Note: the PDK is modified. The flow below ran on IHP SG13G2 with a modified .lib file, in which the cells' delays, pin capacitances and power were randomly rescaled. The results are therefore not those of the original IHP SG13G2. The other PDK files (.lef, .gds, wire RC) are unchanged.

## config.mk

```make
export PLATFORM = ihp-sg13g2
export DESIGN_NAME = mem_dump_streamer
export DESIGN_NICKNAME = d
export VERILOG_FILES = /design/src/rtl/mem_dump_streamer.sv
export SDC_FILE = /design/constraint.sdc
export NUM_CORES = 1
export LEC_CHECK = 0
export ABC_CLOCK_PERIOD_IN_PS = 1900
export BUFFER_PORTS_ARGS = -buffer_cell sg13g2_buf_2
export CORE_AREA = 35 35 142 145
export CTS_CLUSTER_SIZE = 7
export DETAILED_ROUTE_END_ITERATION = 8
export DIE_AREA = 0 0 177 180
export GPL_ROUTABILITY_DRIVEN = 0
export LIB_FILES = /design/modified/sg13g2_stdcell_typ_1p20V_25C.lib
export PLACE_DENSITY_LB_ADDON = 0.12
export SLEW_MARGIN = 20
export SYNTH_ARGS = -nofsm -noshare
export SYNTH_HDL_FRONTEND = slang
export SYNTH_SLANG_ARGS = --single-unit
```

## constraint.sdc

```tcl
create_clock -name clk -period 1.9 [get_ports clk]
set_input_delay 0.38 -clock clk [delete_from_list [all_inputs] [get_ports clk]]
set_output_delay 0.38 -clock clk [all_outputs]
set_load 0.05 [all_outputs]
```

## src/rtl/mem_dump_streamer.sv

```systemverilog
// Reads a contiguous range of BRAM blocks word by word and emits one framed byte stream
// per block (0xA5, block index, words MSB first, XOR checksum) over a valid/ready byte port.
module mem_dump_streamer #(
    parameter int MEM_SELECT_BITS = 5,
    parameter int ADDR_BITS       = 8,
    parameter int DATA_BITS       = 16,
    parameter int NUM_BLOCKS      = 30,
    parameter int RD_LATENCY      = 1
) (
    input  logic                       clk,
    input  logic                       reset,
    input  logic                       start,
    input  logic [MEM_SELECT_BITS-1:0] first_block,
    input  logic [MEM_SELECT_BITS-1:0] last_block,
    output logic                       busy,
    output logic                       done,
    output logic                       err,
    output logic [MEM_SELECT_BITS-1:0] mem_select,
    output logic [ADDR_BITS-1:0]       mem_addr,
    output logic                       rd_en,
    input  logic [DATA_BITS-1:0]       mem_out,
    output logic [7:0]                 tx_data,
    output logic                       tx_valid,
    input  logic                       tx_ready
);

    localparam int LAT_W = 2;
    localparam logic [LAT_W-1:0] LAST_LAT = LAT_W'(RD_LATENCY - 1);
    // One extra bit so a block count equal to 2**MEM_SELECT_BITS is still representable.
    localparam logic [MEM_SELECT_BITS:0] NUM_BLOCKS_W = (MEM_SELECT_BITS + 1)'(NUM_BLOCKS);
    localparam logic [7:0] SYNC_BYTE = 8'hA5;

    typedef enum logic [3:0] {
        S_IDLE,
        S_SYNC,
        S_BIDX,
        S_RD,
        S_WAIT,
        S_HI,
        S_LO,
        S_CKS,
        S_FIN
    } state_t;

    state_t                     state_reg, state_next;
    logic [MEM_SELECT_BITS-1:0] mem_select_reg, mem_select_next;
    logic [MEM_SELECT_BITS-1:0] last_reg, last_next;
    logic [ADDR_BITS-1:0]       mem_addr_reg, mem_addr_next;
    logic [DATA_BITS-1:0]       word_reg, word_next;
    logic [7:0]                 cks_reg, cks_next;
    logic [LAT_W-1:0]           lat_reg, lat_next;
    logic                       err_reg, err_next;

    logic [7:0] bidx_byte;
    logic       range_bad;

    // Block index zero-extended to one byte.
    genvar gi;
    generate
        for (gi = 0; gi < 8; gi++) begin : g_bidx
            if (gi < MEM_SELECT_BITS) begin : g_bit
                assign bidx_byte[gi] = mem_select_reg[gi];
            end else begin : g_zero
                assign bidx_byte[gi] = 1'b0;
            end
        end
    endgenerate

    assign range_bad = (first_block > last_block) ||
                       ({1'b0, last_block} >= NUM_BLOCKS_W);

    assign mem_select = mem_select_reg;
    assign mem_addr   = mem_addr_reg;

    always_ff @(posedge clk) begin
        if (reset) begin
            state_reg      <= S_IDLE;
            mem_select_reg <= '0;
            last_reg       <= '0;
            mem_addr_reg   <= '0;
            word_reg       <= '0;
            cks_reg        <= '0;
            lat_reg        <= '0;
            err_reg        <= 1'b0;
        end else begin
            state_reg      <= state_next;
            mem_select_reg <= mem_select_next;
            last_reg       <= last_next;
            mem_addr_reg   <= mem_addr_next;
            word_reg       <= word_next;
            cks_reg        <= cks_next;
            lat_reg        <= lat_next;
            err_reg        <= err_next;
        end
    end

    always_comb begin
        state_next      = state_reg;
        mem_select_next = mem_select_reg;
        last_next       = last_reg;
        mem_addr_next   = mem_addr_reg;
        word_next       = word_reg;
        cks_next        = cks_reg;
        lat_next        = lat_reg;
        err_next        = err_reg;
        busy            = 1'b0;
        done            = 1'b0;
        err             = 1'b0;
        rd_en           = 1'b0;
        tx_valid        = 1'b0;
        tx_data         = 8'h00;

        case (state_reg)
            S_IDLE: begin
                if (start) begin
                    if (range_bad) begin
                        err_next   = 1'b1;
                        state_next = S_FIN;
                    end else begin
                        err_next        = 1'b0;
                        last_next       = last_block;
                        mem_select_next = first_block;
                        mem_addr_next   = '0;
                        cks_next        = 8'h00;
                        state_next      = S_SYNC;
                    end
                end
            end
            S_SYNC: begin
                busy     = 1'b1;
                tx_valid = 1'b1;
                tx_data  = SYNC_BYTE;
                if (tx_ready) state_next = S_BIDX;
            end
            S_BIDX: begin
                busy     = 1'b1;
                tx_valid = 1'b1;
                tx_data  = bidx_byte;
                if (tx_ready) state_next = S_RD;
            end
            S_RD: begin
                busy       = 1'b1;
                rd_en      = 1'b1;
                lat_next   = '0;
                state_next = S_WAIT;
            end
            S_WAIT: begin
                busy = 1'b1;
                // Address stays parked here so the BRAM output is valid on the final count.
                if (lat_reg == LAST_LAT) begin
                    word_next  = mem_out;
                    cks_next   = cks_reg ^ mem_out[DATA_BITS-1:8] ^ mem_out[7:0];
                    state_next = S_HI;
                end else begin
                    lat_next = lat_reg + 1'b1;
                end
            end
            S_HI: begin
                busy     = 1'b1;
                tx_valid = 1'b1;
                tx_data  = word_reg[DATA_BITS-1:8];
                if (tx_ready) state_next = S_LO;
            end
            S_LO: begin
                busy     = 1'b1;
                tx_valid = 1'b1;
                tx_data  = word_reg[7:0];
                if (tx_ready) begin
                    if (mem_addr_reg == '1) begin
                        state_next = S_CKS;
                    end else begin
                        mem_addr_next = mem_addr_reg + 1'b1;
                        state_next    = S_RD;
                    end
                end
            end
            S_CKS: begin
                busy     = 1'b1;
                tx_valid = 1'b1;
                tx_data  = cks_reg;
                if (tx_ready) begin
                    if (mem_select_reg == last_reg) begin
                        state_next = S_FIN;
                    end else begin
                        mem_select_next = mem_select_reg + 1'b1;
                        mem_addr_next   = '0;
                        cks_next        = 8'h00;
                        state_next      = S_SYNC;
                    end
                end
            end
            S_FIN: begin
                done       = 1'b1;
                err        = err_reg;
                err_next   = 1'b0;
                state_next = S_IDLE;
            end
            default: begin
                state_next = S_IDLE;
            end
        endcase
    end

endmodule

```

## ihp-sg13g2_excerpts/config.mk

```make
# From ihp-sg13g2/config.mk (excerpt)
# The design's config.mk overrides what is set with ?=.
export DONT_USE_CELLS += \
sg13g2_lgcp_1 \
sg13g2_sighold \
sg13g2_slgcp_1 \
sg13g2_dfrbp_2
export CORE_MARGIN ?= 17.5
export PLACE_DENSITY ?= 0.65
export MIN_ROUTING_LAYER    ?= Metal2
export MAX_ROUTING_LAYER    ?= Metal5
```

## ihp-sg13g2_excerpts/tech.lef

```lef
# From ihp-sg13g2/lef/sg13g2_tech.lef (excerpt)
LAYER Metal2
  TYPE ROUTING ;
  DIRECTION VERTICAL ;
  PITCH 0.48 ;
  WIDTH 0.20 ;
END Metal2
LAYER Metal3
  TYPE ROUTING ;
  DIRECTION HORIZONTAL ;
  PITCH 0.42 ;
  WIDTH 0.20 ;
END Metal3
LAYER Metal4
  TYPE ROUTING ;
  DIRECTION VERTICAL ;
  PITCH 0.48 ;
  WIDTH 0.20 ;
END Metal4
LAYER Metal5
  TYPE ROUTING ;
  DIRECTION HORIZONTAL ;
  PITCH 0.42 ;
  WIDTH 0.20 ;
END Metal5
# From ihp-sg13g2/lef/sg13g2_stdcell.lef (excerpt)
SITE CoreSite
  CLASS CORE ;
  SIZE 0.48 BY 3.78 ;
END CoreSite
```

## ihp-sg13g2_excerpts/setRC.tcl

```tcl
# From ihp-sg13g2/setRC.tcl (excerpt)
# Resistance in kohm and capacitance in pF, per um of wire. Final timing uses extracted values instead.
set_layer_rc -layer Metal2 -resistance 2.53519E-03 -capacitance 1.69121E-04
set_layer_rc -layer Metal3 -resistance 1.54329E-03 -capacitance 1.82832E-04
set_layer_rc -layer Metal4 -resistance 6.31424E-04 -capacitance 1.66454E-04
set_layer_rc -layer Metal5 -resistance 6.84051E-04 -capacitance 8.57431E-05
set_wire_rc -signal -resistance 2.07259E-03 -capacitance 1.73072E-04
set_wire_rc -clock -resistance 2.48603E-03 -capacitance 1.44812E-04
```

## ihp-sg13g2_excerpts/modified/cells.lib

```liberty
/* Modified .lib (not the original IHP SG13G2 values) */
/* An excerpt, not the whole library; the values are the modified ones that the flow read. Cells:
   for some kinds of gate, the type with the most total area after synthesis. It also covers part of
   the worst setup path after synthesis. Delay tables are given for some arcs of that path, cut to
   the rows and columns near its slews and loads. Where several tables fit an arc's edges, the
   slowest sets its delay; tables that set no delay on this path are left out. Further tables are
   examples, with their first few index points only. Everything else is left out. */
/* /design/modified/sg13g2_stdcell_typ_1p20V_25C.lib (modified) */
library (sg13g2_stdcell_typ_1p20V_25C) {
  delay_model : table_lookup;
  capacitive_load_unit (1,pf);
  leakage_power_unit : "1pW";
  time_unit : "1ns";
  voltage_unit : "1V";
  nom_voltage : 1.2;
  power_lut_template (POWER_7x7ds1) {
    variable_1 : input_transition_time;
    variable_2 : total_output_net_capacitance;
  }
  lu_table_template (TIMING_DELAY_7x7ds1) {
    variable_1 : input_net_transition;
    variable_2 : total_output_net_capacitance;
  }
  power_lut_template (passive_POWER_7x1ds1) {
    variable_1 : input_transition_time;
  }
  cell (sg13g2_a21oi_1) {
    area : 9.072;
    cell_leakage_power : 40.0669;
    pin (Y) {
      direction : "output";
      function : "!((A1*A2)+B1)";
      internal_power () {
        related_pin : "B1";
        rise_power (POWER_7x7ds1) {
          index_1 ("0.0186, 0.0966");
          index_2 ("0.001, 0.0234, 0.039");
          values ( \
            "0.0029985, 0.00359676, 0.00354158", \
            "0.00291902, 0.00326401, 0.00332823" \
          );
        }
      }
    }
    pin (A1) {
      direction : "input";
      capacitance : 0.00322489;
    }
    pin (A2) {
      direction : "input";
      capacitance : 0.00326295;
    }
    pin (B1) {
      direction : "input";
      capacitance : 0.00307977;
    }
  }
  cell (sg13g2_a221oi_1) {
    area : 14.5152;
    pin (Y) {
      direction : "output";
      function : "!((A1*A2)+(B1*B2)+C1)";
      timing () {
        related_pin : "B2";
        timing_sense : negative_unate;
        timing_type : combinational;
        when : "(A1 * !A2 * B1 * !C1)";
        cell_rise (TIMING_DELAY_7x7ds1) {
          index_1 ("0.0186, 0.0966");
          index_2 ("0.001, 0.0234");
          values ( \
            "0.155637, 0.445005", \
            "0.197587, 0.489505" \
          );
        }
      }
    }
    pin (A1) {
      direction : "input";
      capacitance : 0.00317421;
    }
    pin (A2) {
      direction : "input";
      capacitance : 0.00321264;
    }
    pin (B1) {
      direction : "input";
      capacitance : 0.00312925;
    }
    pin (B2) {
      direction : "input";
      capacitance : 0.00323203;
    }
    pin (C1) {
      direction : "input";
      capacitance : 0.00305581;
    }
  }
  cell (sg13g2_and2_1) {
    area : 9.072;
    cell_leakage_power : 86.6943;
    pin (X) {
      direction : "output";
      function : "(A*B)";
      timing () {
        related_pin : "A";
        timing_sense : positive_unate;
        timing_type : combinational;
        cell_rise (TIMING_DELAY_7x7ds1) {
          index_1 ("0.0186, 0.0966, 0.174");
          index_2 ("0.001, 0.0234");
          values ( \
            "0.0643086, 0.13103", \
            "0.0955326, 0.163198", \
            "0.116023, 0.184489" \
          );
        }
      }
    }
    pin (A) {
      direction : "input";
      capacitance : 0.0031782;
    }
    pin (B) {
      direction : "input";
      capacitance : 0.00317015;
    }
  }
  cell (sg13g2_buf_1) {
    area : 7.2576;
    cell_leakage_power : 68.3965;
    pin (X) {
      direction : "output";
      function : "A";
    }
    pin (A) {
      direction : "input";
      capacitance : 0.00271607;
    }
  }
  cell (sg13g2_buf_4) {
    area : 14.5152;
    pin (X) {
      direction : "output";
      function : "A";
      timing () {
        related_pin : "A";
        timing_sense : positive_unate;
        timing_type : combinational;
        cell_fall (TIMING_DELAY_7x7ds1) {
          index_1 ("0.0186, 0.0966");
          index_2 ("0.001, 0.0936");
          values ( \
            "0.111151, 0.22543", \
            "0.177724, 0.293798" \
          );
        }
      }
    }
    pin (A) {
      direction : "input";
      capacitance : 0.00444258;
    }
  }
  cell (sg13g2_dfrbpq_1) {
    area : 48.9888;
    cell_leakage_power : 183.786;
    pin (Q) {
      direction : "output";
      function : "IQ";
      timing () {
        related_pin : "CLK";
        timing_sense : non_unate;
        timing_type : rising_edge;
        cell_rise (TIMING_DELAY_7x7ds1) {
          index_1 ("0.0186, 0.0966");
          index_2 ("0.0648, 0.108");
          values ( \
            "0.575829, 0.780246", \
            "0.640645, 0.845197" \
          );
        }
      }
    }
    pin (CLK) {
      direction : "input";
      capacitance : 0.00376676;
      internal_power () {
        rise_power (passive_POWER_7x1ds1) {
          index_1 ("0.0186, 0.0966");
          values ( \
            "0.0100526, 0.00970106" \
          );
        }
      }
    }
    pin (D) {
      direction : "input";
      capacitance : 0.00193068;
    }
    pin (RESET_B) {
      direction : "input";
      capacitance : 0.00691786;
    }
    ff (IQ,IQN) {
      clear : "RESET_B'";
      clocked_on : "CLK";
      next_state : "D";
    }
  }
  cell (sg13g2_inv_1) {
    area : 5.4432;
    cell_leakage_power : 36.5419;
    pin (Y) {
      direction : "output";
      function : "!(A)";
      timing () {
        related_pin : "A";
        timing_sense : negative_unate;
        timing_type : combinational;
        cell_rise (TIMING_DELAY_7x7ds1) {
          index_1 ("0.0186, 0.0966, 0.174");
          index_2 ("0.001, 0.0234");
          values ( \
            "0.0372221, 0.153663", \
            "0.0720985, 0.230556", \
            "0.0895213, 0.291464" \
          );
        }
      }
    }
    pin (A) {
      direction : "input";
      capacitance : 0.00387106;
    }
  }
  cell (sg13g2_mux2_1) {
    area : 18.144;
    cell_leakage_power : 152.73;
    pin (X) {
      direction : "output";
      function : "(!S*A0)+(S*A1)";
      timing () {
        related_pin : "A0";
        timing_sense : positive_unate;
        timing_type : combinational;
        cell_rise (TIMING_DELAY_7x7ds1) {
          index_1 ("0.0186, 0.0966, 0.174");
          index_2 ("0.001, 0.0234");
          values ( \
            "0.134529, 0.254782", \
            "0.195002, 0.315822", \
            "0.236154, 0.358494" \
          );
        }
      }
    }
    pin (A0) {
      direction : "input";
      capacitance : 0.00319763;
    }
    pin (A1) {
      direction : "input";
      capacitance : 0.0033173;
    }
    pin (S) {
      direction : "input";
      capacitance : 0.00580786;
    }
  }
  cell (sg13g2_nand2_1) {
    area : 7.2576;
    cell_leakage_power : 56.0595;
    pin (Y) {
      direction : "output";
      function : "!(A*B)";
      timing () {
        related_pin : "A";
        timing_sense : negative_unate;
        timing_type : combinational;
        cell_rise (TIMING_DELAY_7x7ds1) {
          index_1 ("0.0186, 0.0966");
          index_2 ("0.001, 0.0234, 0.039");
          values ( \
            "0.0297606, 0.113787, 0.170426", \
            "0.0572543, 0.169662, 0.228321" \
          );
        }
      }
      internal_power () {
        related_pin : "B";
        rise_power (POWER_7x7ds1) {
          index_1 ("0.0186, 0.0966, 0.174");
          index_2 ("0.001, 0.0234, 0.039");
          values ( \
            "0.00161125, 0.00173311, 0.00171273", \
            "0.00148524, 0.00162067, 0.00162496", \
            "0.00158133, 0.00156973, 0.00160038" \
          );
        }
      }
    }
    pin (A) {
      direction : "input";
      capacitance : 0.00349198;
    }
    pin (B) {
      direction : "input";
      capacitance : 0.00360353;
    }
  }
  cell (sg13g2_nor2_1) {
    area : 7.2576;
    cell_leakage_power : 38.974;
    pin (Y) {
      direction : "output";
      function : "!(A+B)";
    }
    pin (A) {
      direction : "input";
      capacitance : 0.00370963;
    }
    pin (B) {
      direction : "input";
      capacitance : 0.00356125;
    }
  }
  cell (sg13g2_nor3_1) {
    area : 9.072;
    pin (Y) {
      direction : "output";
      function : "!(A+B+C)";
      timing () {
        related_pin : "B";
        timing_sense : negative_unate;
        timing_type : combinational;
        cell_fall (TIMING_DELAY_7x7ds1) {
          index_1 ("0.0966, 0.174");
          index_2 ("0.001, 0.0234");
          values ( \
            "0.0555303, 0.123415", \
            "0.071386, 0.158705" \
          );
        }
      }
    }
    pin (A) {
      direction : "input";
      capacitance : 0.0036734;
    }
    pin (B) {
      direction : "input";
      capacitance : 0.00368716;
    }
    pin (C) {
      direction : "input";
      capacitance : 0.00353649;
    }
  }
  cell (sg13g2_o21ai_1) {
    area : 9.072;
    cell_leakage_power : 50.656;
    pin (Y) {
      direction : "output";
      function : "!((A1+A2)*B1)";
      timing () {
        related_pin : "B1";
        timing_sense : negative_unate;
        timing_type : combinational;
        when : "(!A1 * A2)";
        cell_fall (TIMING_DELAY_7x7ds1) {
          index_1 ("0.0966, 0.174, 0.3294");
          index_2 ("0.001, 0.0234");
          values ( \
            "0.054911, 0.176448", \
            "0.0667215, 0.212564", \
            "0.081832, 0.268255" \
          );
        }
      }
    }
    pin (A1) {
      direction : "input";
      capacitance : 0.00482132;
    }
    pin (A2) {
      direction : "input";
      capacitance : 0.00477706;
    }
    pin (B1) {
      direction : "input";
      capacitance : 0.00458977;
    }
  }
  cell (sg13g2_or2_1) {
    area : 9.072;
    pin (X) {
      direction : "output";
      function : "(A+B)";
      timing () {
        related_pin : "A";
        timing_sense : positive_unate;
        timing_type : combinational;
        cell_fall (TIMING_DELAY_7x7ds1) {
          index_1 ("0.0186, 0.0966, 0.174");
          index_2 ("0.001, 0.0234");
          values ( \
            "0.146511, 0.248654", \
            "0.192899, 0.296342", \
            "0.2253, 0.331402" \
          );
        }
      }
    }
    pin (A) {
      direction : "input";
      capacitance : 0.00343156;
    }
    pin (B) {
      direction : "input";
      capacitance : 0.003193;
    }
  }
  cell (sg13g2_or3_1) {
    area : 12.7008;
    cell_leakage_power : 69.4961;
    pin (X) {
      direction : "output";
      function : "(A+B+C)";
    }
    pin (A) {
      direction : "input";
      capacitance : 0.00360598;
    }
    pin (B) {
      direction : "input";
      capacitance : 0.00351341;
    }
    pin (C) {
      direction : "input";
      capacitance : 0.00334028;
    }
  }
  cell (sg13g2_tiehi) {
    area : 7.2576;
    cell_leakage_power : 30.775;
    pin (L_HI) {
      direction : "output";
      function : "1";
    }
  }
  cell (sg13g2_xnor2_1) {
    area : 14.5152;
    cell_leakage_power : 72.0638;
    pin (Y) {
      direction : "output";
      function : "!(A^B)";
    }
    pin (A) {
      direction : "input";
      capacitance : 0.00736454;
    }
    pin (B) {
      direction : "input";
      capacitance : 0.00666569;
    }
  }
  cell (sg13g2_xor2_1) {
    area : 14.5152;
    pin (X) {
      direction : "output";
      function : "(A^B)";
      timing () {
        related_pin : "A";
        timing_sense : positive_unate;
        timing_type : combinational;
        when : "!B";
        cell_rise (TIMING_DELAY_7x7ds1) {
          index_1 ("0.3294, 0.6408, 1.263");
          index_2 ("0.001, 0.0234");
          values ( \
            "0.241874, 0.428983", \
            "0.3164, 0.505942", \
            "0.416774, 0.614671" \
          );
        }
      }
    }
    pin (A) {
      direction : "input";
      capacitance : 0.0075263;
    }
    pin (B) {
      direction : "input";
      capacitance : 0.00672765;
    }
  }
}
```

Results with the modified .lib:
The excerpt's cells in the synthesized netlist
cells by type
  cell                           number  total area (um^2)
  dfrbpq_1                       49      2,400.5
  nand2_1                        72      522.5
  a21oi_1                        44      399.2
  o21ai_1                        33      299.4
  mux2_1                         15      272.2
  nor2_1                         24      174.2
  and2_1                         15      136.1
  nor3_1                         13      117.9
  xnor2_1                        8       116.1
  or3_1                          9       114.3
  a221oi_1                       7       101.6
  buf_1                          12      87.1
  inv_1                          14      76.2
  xor2_1                         5       72.6
  buf_4                          3       43.5
  or2_1                          3       27.2
  tiehi                          1       7.3
  types not in the excerpt (18)  80      867.0
  total                          407     5,834.8

Slew, load and delay along the worst setup path after synthesis
Ideal clock, no wire load.

launch
  path kind = register to register
  clock arrival at the launching flip-flop = 0.0000 ns

arcs
  cell      timing arc  edges         input transition (ns)  output load (pF)  arc delay (ns)
  dfrbpq_1  CLK -> Q    rise -> rise  0.0000                 0.0778            0.6217
  xor2_1    A -> X      rise -> rise  0.5490                 0.0037            0.3170
  nor3_1    B -> Y      rise -> fall  0.1630                 0.0166            0.1279
  a221oi_1  B2 -> Y     fall -> rise  0.0890                 0.0078            0.2826
  o21ai_1   B1 -> Y     rise -> fall  0.2443                 0.0042            0.0974
  buf_4     A -> X      fall -> fall  0.0784                 0.0384            0.2089
  or2_1     A -> X      fall -> fall  0.0802                 0.0032            0.1934
  a21oi_1   A2 -> Y     fall -> rise  0.0471                 0.0019            0.1025

at the end point
  data arrival time = 1.9514 ns
  data required time = 1.6562 ns
  slack = -0.2952 ns

Results with the modified .lib:
==> flow_summary.toml <==
[power]
power_density_nw_per_um2 = 474
ir_worst_vdd_mv = 6.33
power_leakage_uw = 0.127

[hold_path]
hold_path_startpoint = "mem_out[3]"
min_path_type = "input port to register"

[clock_network]
clock_sinks = 49
insertion_delay_ns = 0.50
tritoncts = "done"
clockBufferDepth = 2
clockRootBuffer = "buf_4"
hold_buffers = 0
clk_pin_slew_ns = 0.11
htree_levels = 3
cts_inserted_buffers = 9

[logic_synthesis]
synth_seq_cells = 49
syn_area_um2 = 5840
yosys.area.top_type = "dfrbpq_1"
netlist_top_cells_count = "72 x nand2_1, 49 x dfrbpq_1, 44 x a21oi_1, 33 x o21ai_1, 24 x nor2_1"
synth_cell_type_count = 35
syn_avg_cell_area_um2 = 14.3
synth_ff_type = "dfrbpq_1"
ys_seq_area_frac = 0.411
yosysMostFrequentCell = "nand2_1"
synthCells = 407
synth_area_leaders = "dfrbpq_1 41%, nand2_1 9.0%, a21oi_1 6.8%"
netlist.area_leader.share = 0.411
ys_warn_count = 1

[floorplanning]
design.core.area_um2 = 11300
fp-row-count = 28
io_pins = 56
die_height_um = 180
start_util = 0.517
die_x_um = 177
dieArea_um2 = 31900
taps = 0

[critical_path]
critical-path-top-delay-family = "buffers and inverters"
cp_max_fo = 7
crit_start = "state_reg[1]"
crit_path_frequent_cell = "buf_8"
worstPathCellList = "buf_8, nor2b_2, buf_8, and2_1, a22oi_1, o21ai_1, buf_8"
r2r-start = "state_reg[0]"
critPathSlowestCell = "dfrbpq_2"
crit_type = "register to output port"
required_ns = 1.52
slowest_delay_ns = 0.42
end_kind = "output port"
worst_setup_path_start_kind = "register"
cp_num_buf_inv = 3
cp.arrival_ns = 2.20

[timing]
fin_ws_ns = -0.679
finalCriticalPeriod_ns = 2.58
drv_fanout = 0
tightest_slew_ns = 0.384
finalCritPeriodShare = 1.36
finalClockSkew_ns = 0.0105
relSlewSlack = 0.847
rsz0062_at_grt = "yes"
maxSlewViolCount = 0
hold_viol = 0
max_freq_mhz = 388
setup_violations = 62

[detailed_routing]
routed_wl_um = 14900
first_iter_violations = 230
drc_errors = 0
num_vias = 3584
detail_route.wl_per_cell_um = 23.6
drtAntennaViolNets = 0
drt_first_pass_iters = 4
vias_per_cell = 5.66

[run]
cap_violations = 0

[global_routing]
grt_pass1_vias = 3566
grt_pass1_wl_um = 23200
grt_start_max_net_pins = 9
grt_overflow = 0
antenna_found_initial = 0
grt_use_total = 0.0624

[placement]
portBuffers = 55
place_area_um2 = 7430
detailed_place_hpwl_um = 11700

[layout]
multi_input_area_um2 = 3270
fillCellCount = 546
ff_latch_area_um2 = 2420
diodes = 0
areaGrowthSynthToFinish_pct = 43.0
largest_reg_flops = 16
nets = 658
post-route-util = 0.740
drive_gt1_frac = 0.267
fin_area_um2 = 8350

[outcome]
violations = "negative setup slack"
status = "finished, violations left"
[metrics by stage]
stage               power [µW]  setup slack (ns)  setup TNS [ns]  instances  hold WS, ns
finish                    3960            -0.679          -25.61        633        0.174
global route              4150            -0.794          -31.57        633        0.130
CTS                       3840            -0.695          -21.26        629        0.160
detailed placement        3090            -0.408          -14.54        593        0.515
global placement          3060            -0.378          -13.54        593        0.508
floorplan                 2580            -0.182           -1.69        455        0.483
[layout by cell type (no fill, tap or decap), drive strengths merged, types with 5 or more instances in the layout]
cell,count
tiehi,49
a22oi,8
nor2b,8
o21ai,33
mux2,15
nand2,72
inv,21
nor3,14
nand3,13
xnor2,8
or3,9
nor2,25
and2,15
xor2,5
nand4,9
a221oi,7
a21oi,44
nand2b,15
buf,196
dfrbpq,49
[power breakdown]
part / total [µW] / switching [µW] / internal (µW)
clock: 475 / 295 / 180
sequential: 1440 / 62.5 / 1370
combinational: 2050 / 1110 / 937
[layout make-up]
class | instances | area share
tie | 49 | 0.0426
timing repair buffer | 187 | 0.246
clock inverter | 7 | 0.00457
sequential | 49 | 0.290
clock buffer | 9 | 0.0157
multi-input combinational | 318 | 0.392
inverter | 14 | 0.00978
[timing repair]
action | 4_1_cts | 5_1_grt
pin swaps | 18 | 17
setup buffers | 21 | 7
setup endpoints to repair | 67 | 66
resized for setup | 79 | 23
[kinds of logic after synthesis]
family / Yosys count / synth area share
AND/OR/NAND/NOR: 195 / 0.291
AO/OA/AOI/OAI: 95 / 0.159
flip-flops: 49 / 0.411
buffers and inverters: 39 / 0.0585
multiplexers: 15 / 0.0466
XOR/XNOR: 13 / 0.0323
other: 1 / 0.00124
[metal layers]
metal   wire length, µm  GRT usage  up-vias  part of all wire
Metal1                -          -     1843                 -
Metal2             7450      0.157     1569              0.50
Metal3             6430     0.0984      172              0.43
Metal4             1040          0        0             0.070
Metal5                0          0        -                 0
[worst register-to-register path, stage by stage (launching register included)]
cell	delay (ns)
dfrbpq_2	0.46
buf_1	0.22
nand2_2	0.12
buf_1	0.20
nor4_2	0.22
a221oi_1	0.22
o21ai_1	0.18
buf_2	0.31
nand2b_1	0.14
a21oi_2	0.11
[worst paths after layout]
kind	slack, ns	to	cells after the start
setup reg to reg	-0.48	mem_select[4]	9
hold / removal	0.17	word_reg[3]	3
hold reg to reg	0.56	word_reg[13]	2
setup / recovery	-0.68	tx_data[7]	7
Power figures use the tool's default switching activity.
